The PDK used here is IHP SG13G2 with a modified .lib file: the timing, capacitance and power values were changed, while the .lef, .gds and wire RC files are unchanged. All results below are for the modified .lib, and differ from what the original PDK gives.

==> src/rtl/idct_blok_hakemi_pkg.sv <==
// Shared widths and constants for the IDCT block arbiter slice.
package idct_blok_hakemi_pkg;

    localparam int unsigned Q_BIT                     = 12;
    localparam int unsigned BLOCK_BIT                 = 3;
    localparam int unsigned PIXEL_BIT                 = 8;
    localparam int unsigned ISTEKCI_SAYISI_VARSAYILAN = 3;

    localparam logic LOW  = 1'b0;
    localparam logic HIGH = 1'b1;

endpackage

==> src/rtl/idct_blok_hakemi_etiket_fifo.sv <==
// In-order tag FIFO: remembers which requester owns each block inside the transformer.
module etiket_fifo
    import idct_blok_hakemi_pkg::*;
#(
    parameter int unsigned GENISLIK = 2,
    parameter int unsigned DERINLIK = 2
) (
    input  logic                clk,
    input  logic                rst,
    input  logic                push,
    input  logic                pop,
    input  logic [GENISLIK-1:0] veri,
    output logic [GENISLIK-1:0] bas,
    output logic                dolu,
    output logic                bos
);

    localparam int unsigned PTR_BIT  = (DERINLIK > 1) ? $clog2(DERINLIK) : 1;
    localparam int unsigned SAYI_BIT = $clog2(DERINLIK + 1);

    logic [DERINLIK*GENISLIK-1:0] bellek;
    logic [PTR_BIT-1:0]           yaz_r;
    logic [PTR_BIT-1:0]           oku_r;
    logic [SAYI_BIT-1:0]          sayi_r;
    logic                         yaz_ok;
    logic                         oku_ok;

    function automatic logic [PTR_BIT-1:0] ilerlet(input logic [PTR_BIT-1:0] p);
        return (32'(p) == DERINLIK - 1) ? '0 : p + PTR_BIT'(1);
    endfunction

    assign bos    = (sayi_r == '0);
    assign dolu   = (sayi_r == SAYI_BIT'(DERINLIK));
    assign oku_ok = pop && !bos;
    // A pop in the same cycle frees the slot the push needs.
    assign yaz_ok = push && (!dolu || oku_ok);
    assign bas    = bellek[32'(oku_r)*GENISLIK +: GENISLIK];

    always_ff @(posedge clk) begin
        if (rst) begin
            bellek <= '0;
            yaz_r  <= '0;
            oku_r  <= '0;
            sayi_r <= '0;
        end else begin
            if (yaz_ok) begin
                bellek[32'(yaz_r)*GENISLIK +: GENISLIK] <= veri;
                yaz_r <= ilerlet(yaz_r);
            end
            if (oku_ok) begin
                oku_r <= ilerlet(oku_r);
            end
            case ({yaz_ok, oku_ok})
                2'b10:   sayi_r <= sayi_r + SAYI_BIT'(1);
                2'b01:   sayi_r <= sayi_r - SAYI_BIT'(1);
                default: sayi_r <= sayi_r;
            endcase
        end
    end

endmodule

==> src/rtl/idct_blok_hakemi.sv <==
// Block-granular round-robin arbiter sharing one IDCT between dequantizer streams,
// tagging each transformer output block with the id of the requester that fed it.
module idct_blok_hakemi
    import idct_blok_hakemi_pkg::*;
#(
    parameter int unsigned ISTEKCI_SAYISI  = ISTEKCI_SAYISI_VARSAYILAN,
    parameter int unsigned ID_BIT          = 2,
    parameter int unsigned ETIKET_DERINLIK = 2
) (
    input  logic                                clk_i,
    input  logic                                rst_i,
    input  logic [ISTEKCI_SAYISI*Q_BIT-1:0]     ist_veri_i,
    input  logic [ISTEKCI_SAYISI*BLOCK_BIT-1:0] ist_row_i,
    input  logic [ISTEKCI_SAYISI*BLOCK_BIT-1:0] ist_col_i,
    input  logic [ISTEKCI_SAYISI-1:0]           ist_gecerli_i,
    input  logic [ISTEKCI_SAYISI-1:0]           ist_blok_son_i,
    output logic [ISTEKCI_SAYISI-1:0]           ist_hazir_o,
    output logic [Q_BIT-1:0]                    tr_veri_o,
    output logic [BLOCK_BIT-1:0]                tr_row_o,
    output logic [BLOCK_BIT-1:0]                tr_col_o,
    output logic                                tr_gecerli_o,
    output logic                                tr_blok_son_o,
    input  logic                                tr_hazir_i,
    input  logic [PIXEL_BIT-1:0]                tr_sonuc_veri_i,
    input  logic [BLOCK_BIT-1:0]                tr_sonuc_row_i,
    input  logic [BLOCK_BIT-1:0]                tr_sonuc_col_i,
    input  logic                                tr_sonuc_gecerli_i,
    input  logic                                tr_sonuc_blok_son_i,
    output logic                                tr_sonuc_hazir_o,
    output logic [PIXEL_BIT-1:0]                gd_veri_o,
    output logic [BLOCK_BIT-1:0]                gd_row_o,
    output logic [BLOCK_BIT-1:0]                gd_col_o,
    output logic [ID_BIT-1:0]                   gd_id_o,
    output logic                                gd_gecerli_o,
    output logic                                gd_blok_son_o,
    input  logic                                gd_hazir_i,
    output logic                                hata_o
);

    localparam int unsigned N       = ISTEKCI_SAYISI;
    localparam int unsigned SEC_BIT = $clog2(N);

    typedef enum logic {BOSTA, AKTAR} durum_t;

    durum_t              durum_r, durum_d;
    logic [ID_BIT-1:0]   kazanan_r, kazanan_d;
    logic [ID_BIT-1:0]   son_kazanan_r, son_kazanan_d;
    logic [SEC_BIT-1:0]  sec;
    logic                etiket_yaz;
    logic                etiket_oku;
    logic                dolu;
    logic                bos;
    logic                son_el;

    // First valid requester after the previous winner, wrapping modulo N.
    function automatic logic [ID_BIT-1:0] rr_sec(input logic [N-1:0] gecerli,
                                                  input logic [ID_BIT-1:0] son);
        logic [ID_BIT-1:0] secim;
        logic              bulundu;
        int unsigned       aday;
        secim   = son;
        bulundu = LOW;
        for (int unsigned i = 1; i <= N; i++) begin
            aday = (32'(son) + i) % N;
            if (!bulundu && gecerli[SEC_BIT'(aday)]) begin
                secim   = ID_BIT'(aday);
                bulundu = HIGH;
            end
        end
        return secim;
    endfunction

    assign sec       = SEC_BIT'(kazanan_r);
    assign tr_veri_o = ist_veri_i[32'(sec)*Q_BIT +: Q_BIT];
    assign tr_row_o  = ist_row_i[32'(sec)*BLOCK_BIT +: BLOCK_BIT];
    assign tr_col_o  = ist_col_i[32'(sec)*BLOCK_BIT +: BLOCK_BIT];
    assign son_el    = ist_gecerli_i[sec] && tr_hazir_i && ist_blok_son_i[sec];

    always_ff @(posedge clk_i) begin
        if (rst_i) begin
            durum_r       <= BOSTA;
            kazanan_r     <= '0;
            son_kazanan_r <= ID_BIT'(N - 1);
        end else begin
            durum_r       <= durum_d;
            kazanan_r     <= kazanan_d;
            son_kazanan_r <= son_kazanan_d;
        end
    end

    // Grant is held for the whole block; only the last-beat handshake releases it.
    always_comb begin
        durum_d       = durum_r;
        kazanan_d     = kazanan_r;
        son_kazanan_d = son_kazanan_r;
        ist_hazir_o   = '0;
        tr_gecerli_o  = LOW;
        tr_blok_son_o = LOW;
        etiket_yaz    = LOW;
        case (durum_r)
            BOSTA: begin
                if (|ist_gecerli_i && !dolu) begin
                    kazanan_d = rr_sec(ist_gecerli_i, son_kazanan_r);
                    durum_d   = AKTAR;
                end
            end
            AKTAR: begin
                ist_hazir_o[sec] = tr_hazir_i;
                tr_gecerli_o     = ist_gecerli_i[sec];
                tr_blok_son_o    = ist_blok_son_i[sec];
                if (son_el) begin
                    etiket_yaz    = HIGH;
                    son_kazanan_d = kazanan_r;
                    durum_d       = BOSTA;
                end
            end
            default: durum_d = BOSTA;
        endcase
    end

    assign gd_gecerli_o     = tr_sonuc_gecerli_i && !bos;
    assign tr_sonuc_hazir_o = gd_hazir_i && !bos;
    assign gd_veri_o        = tr_sonuc_veri_i;
    assign gd_row_o         = tr_sonuc_row_i;
    assign gd_col_o         = tr_sonuc_col_i;
    assign gd_blok_son_o    = tr_sonuc_blok_son_i;
    assign etiket_oku       = tr_sonuc_gecerli_i && tr_sonuc_hazir_o && tr_sonuc_blok_son_i;

    etiket_fifo #(
        .GENISLIK (ID_BIT),
        .DERINLIK (ETIKET_DERINLIK)
    ) u_etiket_fifo (
        .clk  (clk_i),
        .rst  (rst_i),
        .push (etiket_yaz),
        .pop  (etiket_oku),
        .veri (kazanan_r),
        .bas  (gd_id_o),
        .dolu (dolu),
        .bos  (bos)
    );

    // Sticky: output beats with no owner, or a tag with nowhere to go.
    always_ff @(posedge clk_i) begin
        if (rst_i) begin
            hata_o <= LOW;
        end else if ((tr_sonuc_gecerli_i && bos) || (etiket_yaz && dolu)) begin
            hata_o <= HIGH;
        end
    end

endmodule

==> config.mk <==
export PLATFORM = ihp-sg13g2
export DESIGN_NAME = idct_blok_hakemi
export DESIGN_NICKNAME = d
export VERILOG_FILES = /design/src/rtl/idct_blok_hakemi_pkg.sv /design/src/rtl/idct_blok_hakemi_etiket_fifo.sv /design/src/rtl/idct_blok_hakemi.sv
export SDC_FILE = /design/constraint.sdc
export NUM_CORES = 1
export LEC_CHECK = 0
export CAP_MARGIN = 15
export CORE_UTILIZATION = 60
export DETAILED_ROUTE_END_ITERATION = 16
export DONT_BUFFER_PORTS = 1
export LIB_FILES = /design/modified/sg13g2_stdcell_typ_1p20V_25C.lib
export PLACE_DENSITY = 0.89
export SLEW_MARGIN = 5
export SYNTH_ARGS = -nofsm -noshare
export SYNTH_HDL_FRONTEND = slang
export SYNTH_SLANG_ARGS = --single-unit
==> constraint.sdc <==
create_clock -name clk_i -period 1.3 [get_ports clk_i]
set_input_delay 0.39 -clock clk_i [delete_from_list [all_inputs] [get_ports clk_i]]
set_output_delay 0.39 -clock clk_i [all_outputs]
set_load 0.01 [all_outputs]
==> ihp-sg13g2_excerpts/config.mk <==
# Excerpt of ihp-sg13g2/config.mk
# The design's config.mk overrides what is set with ?=.
export DONT_USE_CELLS += \
sg13g2_lgcp_1 \
sg13g2_sighold \
sg13g2_slgcp_1 \
sg13g2_dfrbp_2
export MIN_ROUTING_LAYER    ?= Metal2
export MAX_ROUTING_LAYER    ?= Metal5
==> ihp-sg13g2_excerpts/tech.lef <==
# Excerpt of ihp-sg13g2/lef/sg13g2_tech.lef
LAYER Metal2
  TYPE ROUTING ;
  DIRECTION VERTICAL ;
  PITCH 0.48 ;
  WIDTH 0.20 ;
END Metal2
LAYER Metal3
  TYPE ROUTING ;
  DIRECTION HORIZONTAL ;
  PITCH 0.42 ;
  WIDTH 0.20 ;
END Metal3
LAYER Metal4
  TYPE ROUTING ;
  DIRECTION VERTICAL ;
  PITCH 0.48 ;
  WIDTH 0.20 ;
END Metal4
LAYER Metal5
  TYPE ROUTING ;
  DIRECTION HORIZONTAL ;
  PITCH 0.42 ;
  WIDTH 0.20 ;
END Metal5
# Excerpt of ihp-sg13g2/lef/sg13g2_stdcell.lef
SITE CoreSite
  CLASS CORE ;
  SIZE 0.48 BY 3.78 ;
END CoreSite
==> ihp-sg13g2_excerpts/setRC.tcl <==
# Excerpt of ihp-sg13g2/setRC.tcl
# kohm/um and pF/um, for estimates until the routed wires are extracted.
set_layer_rc -layer Metal2 -resistance 2.53519E-03 -capacitance 1.69121E-04
set_layer_rc -layer Metal3 -resistance 1.54329E-03 -capacitance 1.82832E-04
set_layer_rc -layer Metal4 -resistance 6.31424E-04 -capacitance 1.66454E-04
set_layer_rc -layer Metal5 -resistance 6.84051E-04 -capacitance 8.57431E-05
set_wire_rc -signal -resistance 2.07259E-03 -capacitance 1.73072E-04
set_wire_rc -clock -resistance 2.48603E-03 -capacitance 1.44812E-04
==> ihp-sg13g2_excerpts/modified/cells.lib <==
/* Modified .lib (not the original IHP SG13G2 values) */
/* An excerpt, not the whole library; the values are the modified ones that the flow read. It holds,
   for a selection of cell families, the type with the most instances after synthesis (run 1). It
   also covers part of the worst setup path after synthesis (run 1). Some of that path's arcs have
   their delay table, with only the index points near the path's slews and loads. Further tables are
   examples, with their first few index points only. Other cells, attributes and tables are omitted.
   */
/* /design/modified/sg13g2_stdcell_typ_1p20V_25C.lib (modified) */
library (sg13g2_stdcell_typ_1p20V_25C) {
  delay_model : table_lookup;
  capacitive_load_unit (1,pf);
  leakage_power_unit : "1pW";
  time_unit : "1ns";
  voltage_unit : "1V";
  nom_voltage : 1.2;
  power_lut_template (POWER_7x7ds1) {
    variable_1 : input_transition_time;
    variable_2 : total_output_net_capacitance;
  }
  lu_table_template (TIMING_DELAY_7x7ds1) {
    variable_1 : input_net_transition;
    variable_2 : total_output_net_capacitance;
  }
  power_lut_template (passive_POWER_7x1ds1) {
    variable_1 : input_transition_time;
  }
  cell (sg13g2_a21oi_1) {
    area : 9.072;
    cell_leakage_power : 155.689;
    pin (Y) {
      direction : "output";
      function : "!((A1*A2)+B1)";
      max_capacitance : 0.3;
      timing () {
        related_pin : "A1";
        timing_sense : negative_unate;
        timing_type : combinational;
        cell_rise (TIMING_DELAY_7x7ds1) {
          index_1 ("0.0186, 0.0966");
          index_2 ("0.001, 0.0234, 0.039");
          values ( \
            "0.041281, 0.157259, 0.236488", \
            "0.0639301, 0.185823, 0.265425" \
          );
        }
      }
      internal_power () {
        related_pin : "B1";
        rise_power (POWER_7x7ds1) {
          index_1 ("0.0186, 0.0966");
          index_2 ("0.001, 0.0234");
          values ( \
            "0.00313079, 0.00375545", \
            "0.0030478, 0.00340801" \
          );
        }
      }
    }
    pin (A1) {
      direction : "input";
      capacitance : 0.0029235;
    }
    pin (A2) {
      direction : "input";
      capacitance : 0.00295801;
    }
    pin (B1) {
      direction : "input";
      capacitance : 0.00279194;
    }
  }
  cell (sg13g2_and2_1) {
    area : 9.072;
    cell_leakage_power : 123.849;
    pin (X) {
      direction : "output";
      function : "(A*B)";
      max_capacitance : 0.3;
      timing () {
        related_pin : "A";
        timing_sense : positive_unate;
        timing_type : combinational;
        cell_rise (TIMING_DELAY_7x7ds1) {
          index_1 ("0.0966, 0.174");
          index_2 ("0.001, 0.0234");
          values ( \
            "0.0787898, 0.134596", \
            "0.0956888, 0.152156" \
          );
        }
      }
      internal_power () {
        related_pin : "B";
        rise_power (POWER_7x7ds1) {
          index_1 ("0.0186, 0.0966");
          index_2 ("0.001, 0.0234");
          values ( \
            "0.00921768, 0.00969244", \
            "0.00892687, 0.00935186" \
          );
        }
      }
    }
    pin (A) {
      direction : "input";
      capacitance : 0.00259341;
    }
    pin (B) {
      direction : "input";
      capacitance : 0.00258684;
    }
  }
  cell (sg13g2_buf_1) {
    area : 7.2576;
    cell_leakage_power : 108.111;
    pin (X) {
      direction : "output";
      function : "A";
      max_capacitance : 0.3;
      timing () {
        related_pin : "A";
        timing_sense : positive_unate;
        timing_type : combinational;
        cell_rise (TIMING_DELAY_7x7ds1) {
          index_1 ("0.0186, 0.0966, 0.174");
          index_2 ("0.0234, 0.039, 0.0648");
          values ( \
            "0.10609, 0.14618, 0.212353", \
            "0.13729, 0.177445, 0.243515", \
            "0.157117, 0.197196, 0.263377" \
          );
        }
      }
    }
    pin (A) {
      direction : "input";
      capacitance : 0.00208232;
    }
  }
  cell (sg13g2_buf_8) {
    area : 23.5872;
    pin (X) {
      direction : "output";
      function : "A";
      max_capacitance : 2.4;
      timing () {
        related_pin : "A";
        timing_sense : positive_unate;
        timing_type : combinational;
        cell_rise (TIMING_DELAY_7x7ds1) {
          index_1 ("0.0186, 0.0966");
          index_2 ("0.001, 0.1872");
          values ( \
            "0.0514008, 0.118414", \
            "0.0861842, 0.154279" \
          );
        }
      }
    }
    pin (A) {
      direction : "input";
      capacitance : 0.00788052;
    }
  }
  cell (sg13g2_dfrbpq_1) {
    area : 48.9888;
    cell_leakage_power : 551.357;
    pin (Q) {
      direction : "output";
      function : "IQ";
      max_capacitance : 0.3;
      timing () {
        related_pin : "CLK";
        timing_sense : non_unate;
        timing_type : rising_edge;
        cell_rise (TIMING_DELAY_7x7ds1) {
          index_1 ("0.0186, 0.0966");
          index_2 ("0.001, 0.0234, 0.039");
          values ( \
            "0.148496, 0.210478, 0.251628", \
            "0.184189, 0.246717, 0.287977" \
          );
        }
      }
    }
    pin (CLK) {
      direction : "input";
      capacitance : 0.00279738;
      internal_power () {
        rise_power (passive_POWER_7x1ds1) {
          index_1 ("0.0186, 0.0966");
          values ( \
            "0.0175644, 0.0169502" \
          );
        }
      }
    }
    pin (D) {
      direction : "input";
      capacitance : 0.00143382;
    }
    pin (RESET_B) {
      direction : "input";
      capacitance : 0.00513753;
    }
    ff (IQ,IQN) {
      clear : "RESET_B'";
      clocked_on : "CLK";
      next_state : "D";
    }
  }
  cell (sg13g2_inv_1) {
    area : 5.4432;
    cell_leakage_power : 85.6844;
    pin (Y) {
      direction : "output";
      function : "!(A)";
      max_capacitance : 0.3;
      timing () {
        related_pin : "A";
        timing_sense : negative_unate;
        timing_type : combinational;
        cell_rise (TIMING_DELAY_7x7ds1) {
          index_1 ("0.0186, 0.0966, 0.174");
          index_2 ("0.001, 0.0234, 0.039");
          values ( \
            "0.0215929, 0.0891417, 0.134544", \
            "0.0418251, 0.133748, 0.180959", \
            "0.0519323, 0.169082, 0.221799" \
          );
        }
      }
    }
    pin (A) {
      direction : "input";
      capacitance : 0.00275275;
    }
  }
  cell (sg13g2_mux2_1) {
    area : 18.144;
    cell_leakage_power : 367.045;
    pin (X) {
      direction : "output";
      function : "(!S*A0)+(S*A1)";
      max_capacitance : 0.3;
      timing () {
        related_pin : "A0";
        timing_sense : positive_unate;
        timing_type : combinational;
        cell_rise (TIMING_DELAY_7x7ds1) {
          index_1 ("0.0186, 0.0966, 0.174");
          index_2 ("0.001, 0.0234");
          values ( \
            "0.0668757, 0.126655", \
            "0.0969375, 0.156998", \
            "0.117394, 0.178211" \
          );
        }
      }
    }
    pin (A0) {
      direction : "input";
      capacitance : 0.00272494;
    }
    pin (A1) {
      direction : "input";
      capacitance : 0.00282692;
    }
    pin (S) {
      direction : "input";
      capacitance : 0.0049493;
    }
  }
  cell (sg13g2_nand2_1) {
    area : 7.2576;
    cell_leakage_power : 65.8089;
    pin (Y) {
      direction : "output";
      function : "!(A*B)";
      max_capacitance : 0.3;
      timing () {
        related_pin : "A";
        timing_sense : negative_unate;
        timing_type : combinational;
        cell_rise (TIMING_DELAY_7x7ds1) {
          index_1 ("0.0186, 0.0966");
          index_2 ("0.001, 0.0234");
          values ( \
            "0.0147667, 0.0564592", \
            "0.0284086, 0.0841834" \
          );
        }
      }
    }
    pin (A) {
      direction : "input";
      capacitance : 0.00259734;
    }
    pin (B) {
      direction : "input";
      capacitance : 0.00268031;
    }
  }
  cell (sg13g2_nor2_1) {
    area : 7.2576;
    cell_leakage_power : 79.6066;
    pin (Y) {
      direction : "output";
      function : "!(A+B)";
      max_capacitance : 0.3;
    }
    pin (A) {
      direction : "input";
      capacitance : 0.00273661;
    }
    pin (B) {
      direction : "input";
      capacitance : 0.00262715;
    }
  }
  cell (sg13g2_nor2b_1) {
    area : 9.072;
    pin (Y) {
      direction : "output";
      function : "!(A+!B_N)";
      max_capacitance : 0.3;
      timing () {
        related_pin : "B_N";
        timing_sense : positive_unate;
        timing_type : combinational;
        cell_rise (TIMING_DELAY_7x7ds1) {
          index_1 ("0.0186, 0.0966");
          index_2 ("0.001, 0.0234");
          values ( \
            "0.0503234, 0.142239", \
            "0.0738003, 0.165889" \
          );
        }
      }
    }
    pin (A) {
      direction : "input";
      capacitance : 0.00263113;
    }
    pin (B_N) {
      direction : "input";
      capacitance : 0.00203934;
    }
  }
  cell (sg13g2_o21ai_1) {
    area : 9.072;
    cell_leakage_power : 110.177;
    pin (Y) {
      direction : "output";
      function : "!((A1+A2)*B1)";
      max_capacitance : 0.3;
      timing () {
        related_pin : "A1";
        timing_sense : negative_unate;
        timing_type : combinational;
        cell_rise (TIMING_DELAY_7x7ds1) {
          index_1 ("0.0186, 0.0966");
          index_2 ("0.001, 0.0234");
          values ( \
            "0.0621626, 0.207973", \
            "0.0886739, 0.23811" \
          );
        }
      }
    }
    pin (A1) {
      direction : "input";
      capacitance : 0.00313554;
    }
    pin (A2) {
      direction : "input";
      capacitance : 0.00310676;
    }
    pin (B1) {
      direction : "input";
      capacitance : 0.00298496;
    }
  }
  cell (sg13g2_or3_1) {
    area : 12.7008;
    cell_leakage_power : 141.431;
    pin (X) {
      direction : "output";
      function : "(A+B+C)";
      max_capacitance : 0.3;
      timing () {
        related_pin : "A";
        timing_sense : positive_unate;
        timing_type : combinational;
        cell_rise (TIMING_DELAY_7x7ds1) {
          index_1 ("0.0186, 0.0966");
          index_2 ("0.001, 0.0234");
          values ( \
            "0.0406705, 0.0832841", \
            "0.0664285, 0.109291" \
          );
        }
      }
    }
    pin (A) {
      direction : "input";
      capacitance : 0.00277583;
    }
    pin (B) {
      direction : "input";
      capacitance : 0.00270456;
    }
    pin (C) {
      direction : "input";
      capacitance : 0.0025713;
    }
  }
  cell (sg13g2_tiehi) {
    area : 7.2576;
    cell_leakage_power : 68.518;
    pin (L_HI) {
      direction : "output";
      function : "1";
    }
  }
  cell (sg13g2_xor2_1) {
    area : 14.5152;
    cell_leakage_power : 292.011;
    pin (X) {
      direction : "output";
      function : "(A^B)";
      max_capacitance : 0.3;
      timing () {
        related_pin : "A";
        timing_sense : non_unate;
        timing_type : combinational;
        cell_rise (TIMING_DELAY_7x7ds1) {
          index_1 ("0.0186, 0.0966, 0.174");
          index_2 ("0.001, 0.0234");
          values ( \
            "0.0452192, 0.146814", \
            "0.0672515, 0.172301", \
            "0.0807345, 0.193755" \
          );
        }
      }
    }
    pin (A) {
      direction : "input";
      capacitance : 0.0052282;
    }
    pin (B) {
      direction : "input";
      capacitance : 0.00467341;
    }
  }
}
The following results are with the modified .lib, not the original.
The excerpt's cells in the synthesized netlist (run 1) --
Instances and area:
- a21oi_1 | number 29, total area 263.1 µm²
- buf_1 | number 25, total area 181.4 µm²
- and2_1 | number 24, total area 217.7 µm²
- nand2_1 | number 24, total area 174.2 µm²
- o21ai_1 | number 21, total area 190.5 µm²
- dfrbpq_1 | number 14, total area 685.8 µm²
- nor2_1 | number 10, total area 72.6 µm²
- inv_1 | number 7, total area 38.1 µm²
- mux2_1 | number 6, total area 108.9 µm²
- nor2b_1 | number 5, total area 45.4 µm²
- buf_8 | number 3, total area 70.8 µm²
- xor2_1 | number 1, total area 14.5 µm²
- or3_1 | number 1, total area 12.7 µm²
- tiehi | number 1, total area 7.3 µm²
- other types (13) | number 38, total area 408.1 µm²
- all cells | number 209, total area 2491.1 µm²

Slew, load and delay along the worst setup path after synthesis (run 1) --
OpenSTA, ideal clock, no wires.
Launch: path kind register to output, launch clock arrival 0.0000 ns
Arc by arc:
- dfrbpq_1 | pins CLK -> Q, edge in and out rise -> rise, slew at the input 0.0000 ns, load 0.0080 pF, arc delay 0.1594 ns
- buf_8 | pins A -> X, edge in and out rise -> rise, slew at the input 0.0419 ns, load 0.0176 pF, arc delay 0.0678 ns
- nor2b_1 | pins B_N -> Y, edge in and out rise -> rise, slew at the input 0.0216 ns, load 0.0082 pF, arc delay 0.0809 ns
- buf_1 | pins A -> X, edge in and out rise -> rise, slew at the input 0.0606 ns, load 0.0272 pF, arc delay 0.1326 ns
- buf_1 | pins A -> X, edge in and out rise -> rise, slew at the input 0.1096 ns, load 0.0277 pF, arc delay 0.1516 ns
- and2_1 | pins A -> X, edge in and out rise -> rise, slew at the input 0.1116 ns, load 0.0100 pF, arc delay 0.1045 ns
End of the path: data arrival time 0.6968 ns, required time 0.9100 ns, path slack 0.2132 ns

The following results are with the modified .lib, not the original.
==> results of run 1 <==
[sequential cells by signal, indices dropped and copies added (netlist names)]
register and flops:
u_etiket_fifo.bellek 4, kazanan_r 2, son_kazanan_r 2, u_etiket_fifo.sayi_r 2, durum_r 1, hata_o 1, u_etiket_fifo.oku_r 1, u_etiket_fifo.yaz_r 1
[metrics by stage]
stage | hold slack, ps | area, µm² | total power [µW] | instances | setup slack [ps]
floorplan | 249 | 2590 | 1250 | 222 | 213
global placement | 253 | 2420 | 1260 | 206 | 191
detailed placement | 266 | 2420 | 1270 | 206 | 152
CTS | 265 | 2460 | 1390 | 210 | 1.07
global route | 254 | 2480 | 1440 | 211 | 24.3
finish | 267 | 2480 | 1400 | 211 | 95.4
[logic make-up (layout without fill, tap and decap cells)]
| kind of cell | Yosys count | count (layout) | share of synthesized area [%] |
|---|---|---|---|
| buf+inv | 35 | 24 | 11.7 |
| compound gates | 58 | 58 | 22.2 |
| simple gates | 94 | 94 | 33.4 |
| flops | 14 | 14 | 27.5 |
| mux | 6 | 6 | 4.37 |
| xor+xnor | 1 | 1 | 0.583 |
| other cells | 1 | 14 | 0.291 |
[area by class of cell]
type	instances	area, µm²	share of cell area [%]
multi-input cells	159	1510	60.9
flip-flops and latches	14	689	27.8
repair buffers	14	111	4.46
tie cells	14	102	4.10
inverters	7	39.9	1.61
clock buffers	3	27.2	1.10
[per-layer routing]
metal | up-vias | global-route usage, % | part of all wire [%]
Metal1 | 694 | - | -
Metal2 | 637 | 22.2 | 50
Metal3 | 89 | 11.4 | 45
Metal4 | 0 | 0.508 | 5.3
Metal5 | - | 0 | 0
[layout by cell type (no fill, tap or decap), types with 2 or more instances in the layout]
cell	count
dfrbpq_1	12
dfrbpq_2	2
a22oi_1	3
a21o_1	3
nand4_1	2
nand3_1	6
nor3_1	6
nor2_1	10
a21oi_1	29
and2_1	24
buf_1	9
nand2b_1	9
tiehi	14
o21ai_1	21
nand2_1	24
nor2b_1	4
buf_2	8
nand3b_1	2
inv_1	6
a221oi_1	2
mux2_1	6
[worst max-delay path, stage by stage (launching register included)]
cell and delay, ps:
dfrbpq_2 220, inv_2 70, buf_2 120, a21oi_1 70
o21ai_1 180
[where the power goes]
part | total (µW) | internal [µW] | switching (µW)
combinational | 284 | 133 | 150
sequential | 985 | 964 | 21.4
clock | 128 | 46.6 | 81.8
total | 1400 | 1140 | 254
[worst paths after layout]
check,from,to,slack (ps),cells after the start
hold reg to reg,u_etiket_fifo.bellek[1],u_etiket_fifo.bellek[1],280,2
setup / recovery,kazanan_r[0],tr_row_o[0],100,4
hold / removal,rst_i,kazanan_r[1],270,1
setup reg to reg,kazanan_r[1],u_etiket_fifo.bellek[2],190,8
[timing repair]
item	4_1_cts	5_1_grt
pin swaps	2	2
endpoints found under the setup margin	17	19
setup buffers	1	1
endpoints found under the hold margin	0	0
gates resized for setup	4	5
==> impl_metrics.csv, run 1 <==
group,metric,value,unit
drt,wl_per_cell,28.8,µm
floorplan,die_w,99.4,µm
timing,fin_crit_sh,92.7,%
synth,synthDistinctLibCells,27,
drt,dr.pass1.iters,4,
run,cap_violations,0,
cts,hold_buffers,0,
timing,drv_fanout,0,
cts,worstSkewPairLatency,160,ps
cells_and_area,post-route-util,64.2,%
placement,gp_congestion,0.514,
cells_and_area,num_antenna_cells,0,
synth,synthTopCellsByArea,"dfrbpq_1 (28%), a21oi_1 (11%), and2_1 (8.7%)",
floorplan,start_util,64.5,%
cts,cts_tree,"built",
cells_and_area,fill_cells,217,
pwr,p_leak,0.107,µW
cells_and_area,area_growth,-0.437,%
drt,ant_nets,0,
placement,portBuffers,0,
timing,max-slew-margin-rel,89.7,%
floorplan,rows,16,
synth,ys_ff_latch,14,
synth,synth_top_cell_by_area,"dfrbpq_1",
cts,cts-root-buf,"buf_2",
critical_path,worstPathRequired,910,ps
timing,worst_pin_slew,259,ps
grt,antenna_found_initial,0,
pwr,ir_worst_vdd,5.86,mV
drt,drc_errors,0,
drt,wl,6070,µm
floorplan,io_pins,123,
drt,wl_metal4,321,µm
drt,wl_metal2,3010,µm
critical_path,arrival,810,ps
cts,clk_pin_slew,70,ps
drt,viasPerCell,6.73,
grt,grt_max_degree,15,
synth,netlist_area,2490,µm²
timing,finalSetupViolations,0,
timing,slew_viol_final,0,
timing,hold_violations,0,
critical_path,end_kind,"output pin",
drt,vias,1420,
critical_path,critPathMaxFanout,8,
floorplan,dieHeight,99.4,µm
worst_hold_path,hp-class,"input port to flip-flop",
timing,fin_crit,1200,ps
floorplan,coreArea,3860,µm²
drt,dr.first_iter.drc_count,133,
timing,finalSetupTns,0,ps
timing,rsz0062_at_grt,"no",
critical_path,setup.worst_path.start_class,"flip-flop",
floorplan,dieArea,9890,µm²
synth,synth-warning-count,1,
timing,max_freq,0.830,GHz
synth,synth_common_cells,"a21oi_1 (29), buf_1 (25), and2_1 (24), nand2_1 (24), o21ai_1 (21)",
synth,synth_top_flop_cell,"dfrbpq_1",
grt,grt_pass1_vias,1248,
pwr,power.density,563,nW/µm²
placement,place_hpwl,5350,µm
grt,overflow,0,
grt,grtUsageTotal,8.16,%
synth,synth.yosys.seq_area_share,27.5,%
grt,grt_first_pass_wirelength,8780,µm
synth,synth.top_cell.area_share,27.5,%
timing,skew,7.21,ps
synth,syn_inst,209,
cells_and_area,layout.nets,293,
cts,cts_made_buffers,3,
cts,clock_path_buffers,2,
cells_and_area,drive_gt1_share,6.64,%
critical_path,critical_path_class,"flip-flop to output pin",
cts,h-tree-depth,1,
floorplan,tap_cells,0,
run_status,status,"finished clean",
cts,clock-sinks,14,
drt,dr_wl_metal3,2740,µm
synth,yosys.cell_count.top_type,"a21oi_1",
synth,avgSynthCellArea,11.9,µm²
Note: power is estimated with default switching activity, not from simulation.
==> run 2, diff against run 1 <==
--- a/config.mk
+++ b/config.mk
@@ -6,12 +6,15 @@
 export NUM_CORES = 1
 export LEC_CHECK = 0
 export CAP_MARGIN = 15
-export CORE_UTILIZATION = 60
+export CELL_PAD_IN_SITES_DETAIL_PLACEMENT = 0
+export CELL_PAD_IN_SITES_GLOBAL_PLACEMENT = 1
+export CORE_UTILIZATION = 43
 export DETAILED_ROUTE_END_ITERATION = 16
 export DONT_BUFFER_PORTS = 1
 export LIB_FILES = /design/modified/sg13g2_stdcell_typ_1p20V_25C.lib
-export PLACE_DENSITY = 0.89
+export PLACE_DENSITY = 0.93
 export SLEW_MARGIN = 5
 export SYNTH_ARGS = -nofsm -noshare
 export SYNTH_HDL_FRONTEND = slang
+export SYNTH_HIERARCHICAL = 1
 export SYNTH_SLANG_ARGS = --single-unit
The following results are with the modified .lib, not the original.
==> run 2 against run 1 <==
  * Combinational power down 15%
  * Die area grew 23%
  * Non-clock buffer count is the same
  * Area after synthesis down 1.9%
  * Register-to-register slack hardly changed
  * Worst hold slack improved by 6.1 ps
  * Final cell count fell by 3.8%
  * Final area fell by 0.15%
  * Clock power increased by 39%
  * Critical path type unchanged
==> impl_metrics.csv, run 2 <==
group,metric,value,unit
timing,finalSetupTns,0,ps
cells_and_area,layout.nets,285,
grt,grt_first_pass_wirelength,8550,µm
floorplan,io_pins,123,
placement,gp_congestion,0.528,
grt,overflow,0,
drt,wl_metal4,90,µm
synth,syn_inst,199,
timing,fin_crit_sh,95.4,%
timing,drv_fanout,0,
drt,wl_metal2,3170,µm
synth,synth.yosys.seq_area_share,28.1,%
drt,ant_nets,0,
critical_path,reg2reg_depth,7,
cts,cts-root-buf,"buf_4",
timing,max-slew-margin-rel,92.3,%
synth,yosys.cell_count.top_type,"a21oi_1",
placement,portBuffers,0,
synth,synthSimpleGateAreaFrac,30.0,%
critical_path,end_kind,"output pin",
floorplan,tap_cells,0,
synth,synth_compound_area_share,20.4,%
cts,hold_buffers,0,
cts,clock_path_buffers,2,
drt,wl_per_cell,27.3,µm
placement,place_hpwl,4780,µm
synth,muxShareOfSynthArea,8.91,%
synth,synth_top_cell_by_area,"dfrbpq_1",
critical_path,critical_path_class,"flip-flop to output pin",
synth,netlist_area,2440,µm²
cts,clk_pin_slew,50,ps
synth,synth_common_cells,"a21oi_1 (25), o21ai_1 (23), buf_1 (22), nand2_1 (21), and2_1 (20)",
synth,ys_ff_latch,14,
drt,drc_errors,0,
floorplan,coreArea,5380,µm²
cells_and_area,final_cell_mix,"a21oi_1 (25), o21ai_1 (23), nand2_1 (21)",
synth,synth_xor_area_share,1.19,%
drt,dr.first_iter.drc_count,53,
floorplan,die_w,110,µm
run_status,status,"finished clean",
drt,topRoutingLayerUsed,"Metal4",
cells_and_area,largest-register,"u_etiket_fifo/bellek",
critical_path,crit_start,"kazanan_r[0]",
cells_and_area,final_common_cell,"a21oi_1",
critical_path,cp-endpoint,"tr_row_o[0]",
synth,synth_comb_area_leader,"simple AND/OR/NAND/NOR gates",
timing,rsz0062_at_grt,"yes",
drt,wl,5550,µm
critical_path,r2r-start,"kazanan_r[0]",
timing,slew_viol_final,0,
cts,worstSkewPairLatency,160,ps
placement,preCtsSetupSlack,108,ps
run,cap_violations,0,
pwr,ir_worst_vdd,3.52,mV
synth,synth_top_flop_cell,"dfrbpq_1",
synth,synthTopCellsByArea,"dfrbpq_1 (28%), a21oi_1 (9.3%), mux2_1 (8.9%)",
critical_path,setup.worst_path.start_class,"flip-flop",
cells_and_area,area_growth,1.34,%
timing,skew,2.52,ps
cells_and_area,num_antenna_cells,0,
critical_path,reg2reg_slack,190,ps
timing,fin_crit,1240,ps
critical_path,arrival,850,ps
synth,avgSynthCellArea,12.3,µm²
cells_and_area,post-route-util,46.1,%
drt,dr_wl_metal3,2290,µm
floorplan,dieArea,12200,µm²
drt,dr.pass1.iters,4,
synth,synth.top_cell.area_share,28.1,%
floorplan,rows,19,
cells_and_area,drive_gt1_share,7.88,%
worst_hold_path,hp-class,"input port to flip-flop",
drt,vias,1253,
cts,cts_tree,"built",
timing,worst_pin_slew,193,ps
synth,synth-warning-count,4,
critical_path,worstPathRequired,910,ps
grt,grt_max_degree,20,
floorplan,dieHeight,110,µm
pwr,p_leak,0.218,µW
critical_path,rr_endpoint,"u_etiket_fifo/yaz_r",
timing,hold_violations,0,
cts,h-tree-depth,1,
drt,viasPerCell,6.17,
timing,max_freq,0.806,GHz
cts,cts_made_buffers,3,
cts,post-cts-setup-buffers,0,
cts,clock-sinks,14,
critical_path,critPathMaxFanout,7,
synth,synthDistinctLibCells,30,
timing,setup_ws,59.3,ps
timing,finalSetupViolations,0,
grt,grt_pass1_vias,1278,
grt,grtUsageTotal,6.31,%
pwr,power.density,556,nW/µm²
floorplan,start_util,45.4,%
cells_and_area,largest_reg_flops,4,
grt,antenna_found_initial,0,
[run 2: cell types whose count changed in the layout (fill, tap and decap cells not counted), moves of 4 or more]
| cell | change |
|---|---|
| mux2_1 | +6 |
| nor2b_1 | +8 |
| nand2b_1 | -7 |
| a21oi_1 | -4 |
| and2_1 | -4 |
| nand3_1 | -6 |
[run 2: where the power goes]
part	total [µW]	internal (µW)	switching (µW)
registers	957	947	9.95
clock network	178	85.4	92.1
logic	242	111	131
[run 2: worst min path at each step]
stage	slack [ps]	to	cells past startpoint	start
2_1_floorplan	270	kazanan_r[1]	2	kazanan_r[1]
6_report	270	kazanan_r[0]	1	rst_i
4_1_cts	280	u_etiket_fifo/sayi_r[1]	1	rst_i
3_5_place_dp	310	u_etiket_fifo/sayi_r[1]	2	u_etiket_fifo/sayi_r[0]
5_1_grt	270	kazanan_r[1]	1	rst_i
3_3_place_gp	300	u_etiket_fifo/oku_r	2	u_etiket_fifo/oku_r
[run 2: logic make-up after synthesis]
logic type | Yosys count
and+or+nand+nor | 82
AOI/OAI and AO/OA | 53
buffers and inverters | 34
DFF | 14
muxes | 12
xor gates and xnor gates | 2
other | 2
[run 2: through the flow]
| step | power [µW] | std cells | cell area [µm²] | hold slack, ps |
|---|---|---|---|---|
| CTS | 1380 | 203 | 2470 | 276 |
| detailed placement | 1210 | 200 | 2420 | 306 |
| global placement | 1210 | 200 | 2420 | 302 |
| floorplan | 1190 | 211 | 2530 | 268 |
| finish | 1380 | 203 | 2480 | 273 |
| global route | 1420 | 203 | 2480 | 269 |
[run 2: metal layers]
layer	global-route usage (%)	vias to the layer above
Metal1	-	664
Metal2	17.3	568
Metal3	8.99	21
Metal4	0.0396	0
Metal5	0	-
[run 2: critical path, stage by stage, from the launching register on]
cell and delay (ps):
dfrbpq_2 220, buf_2 100, buf_2 100, and2_1 70, a21oi_1 30, o21ai_1 170
[run 2: layout make-up]
cell class / count / area (µm²)
clock buffer: 3 / 43.5
multi-input combinational: 149 / 1480
timing repair buffer: 14 / 116
sequential: 14 / 688
fill: 349 / 2900
tie: 14 / 102
inverter: 9 / 49.0
[run 2: timing repair]
item / CTS / global route
pin swaps: 1 / 2
setup endpoints to repair: 12 / 16
gates resized for setup: 2 / 5
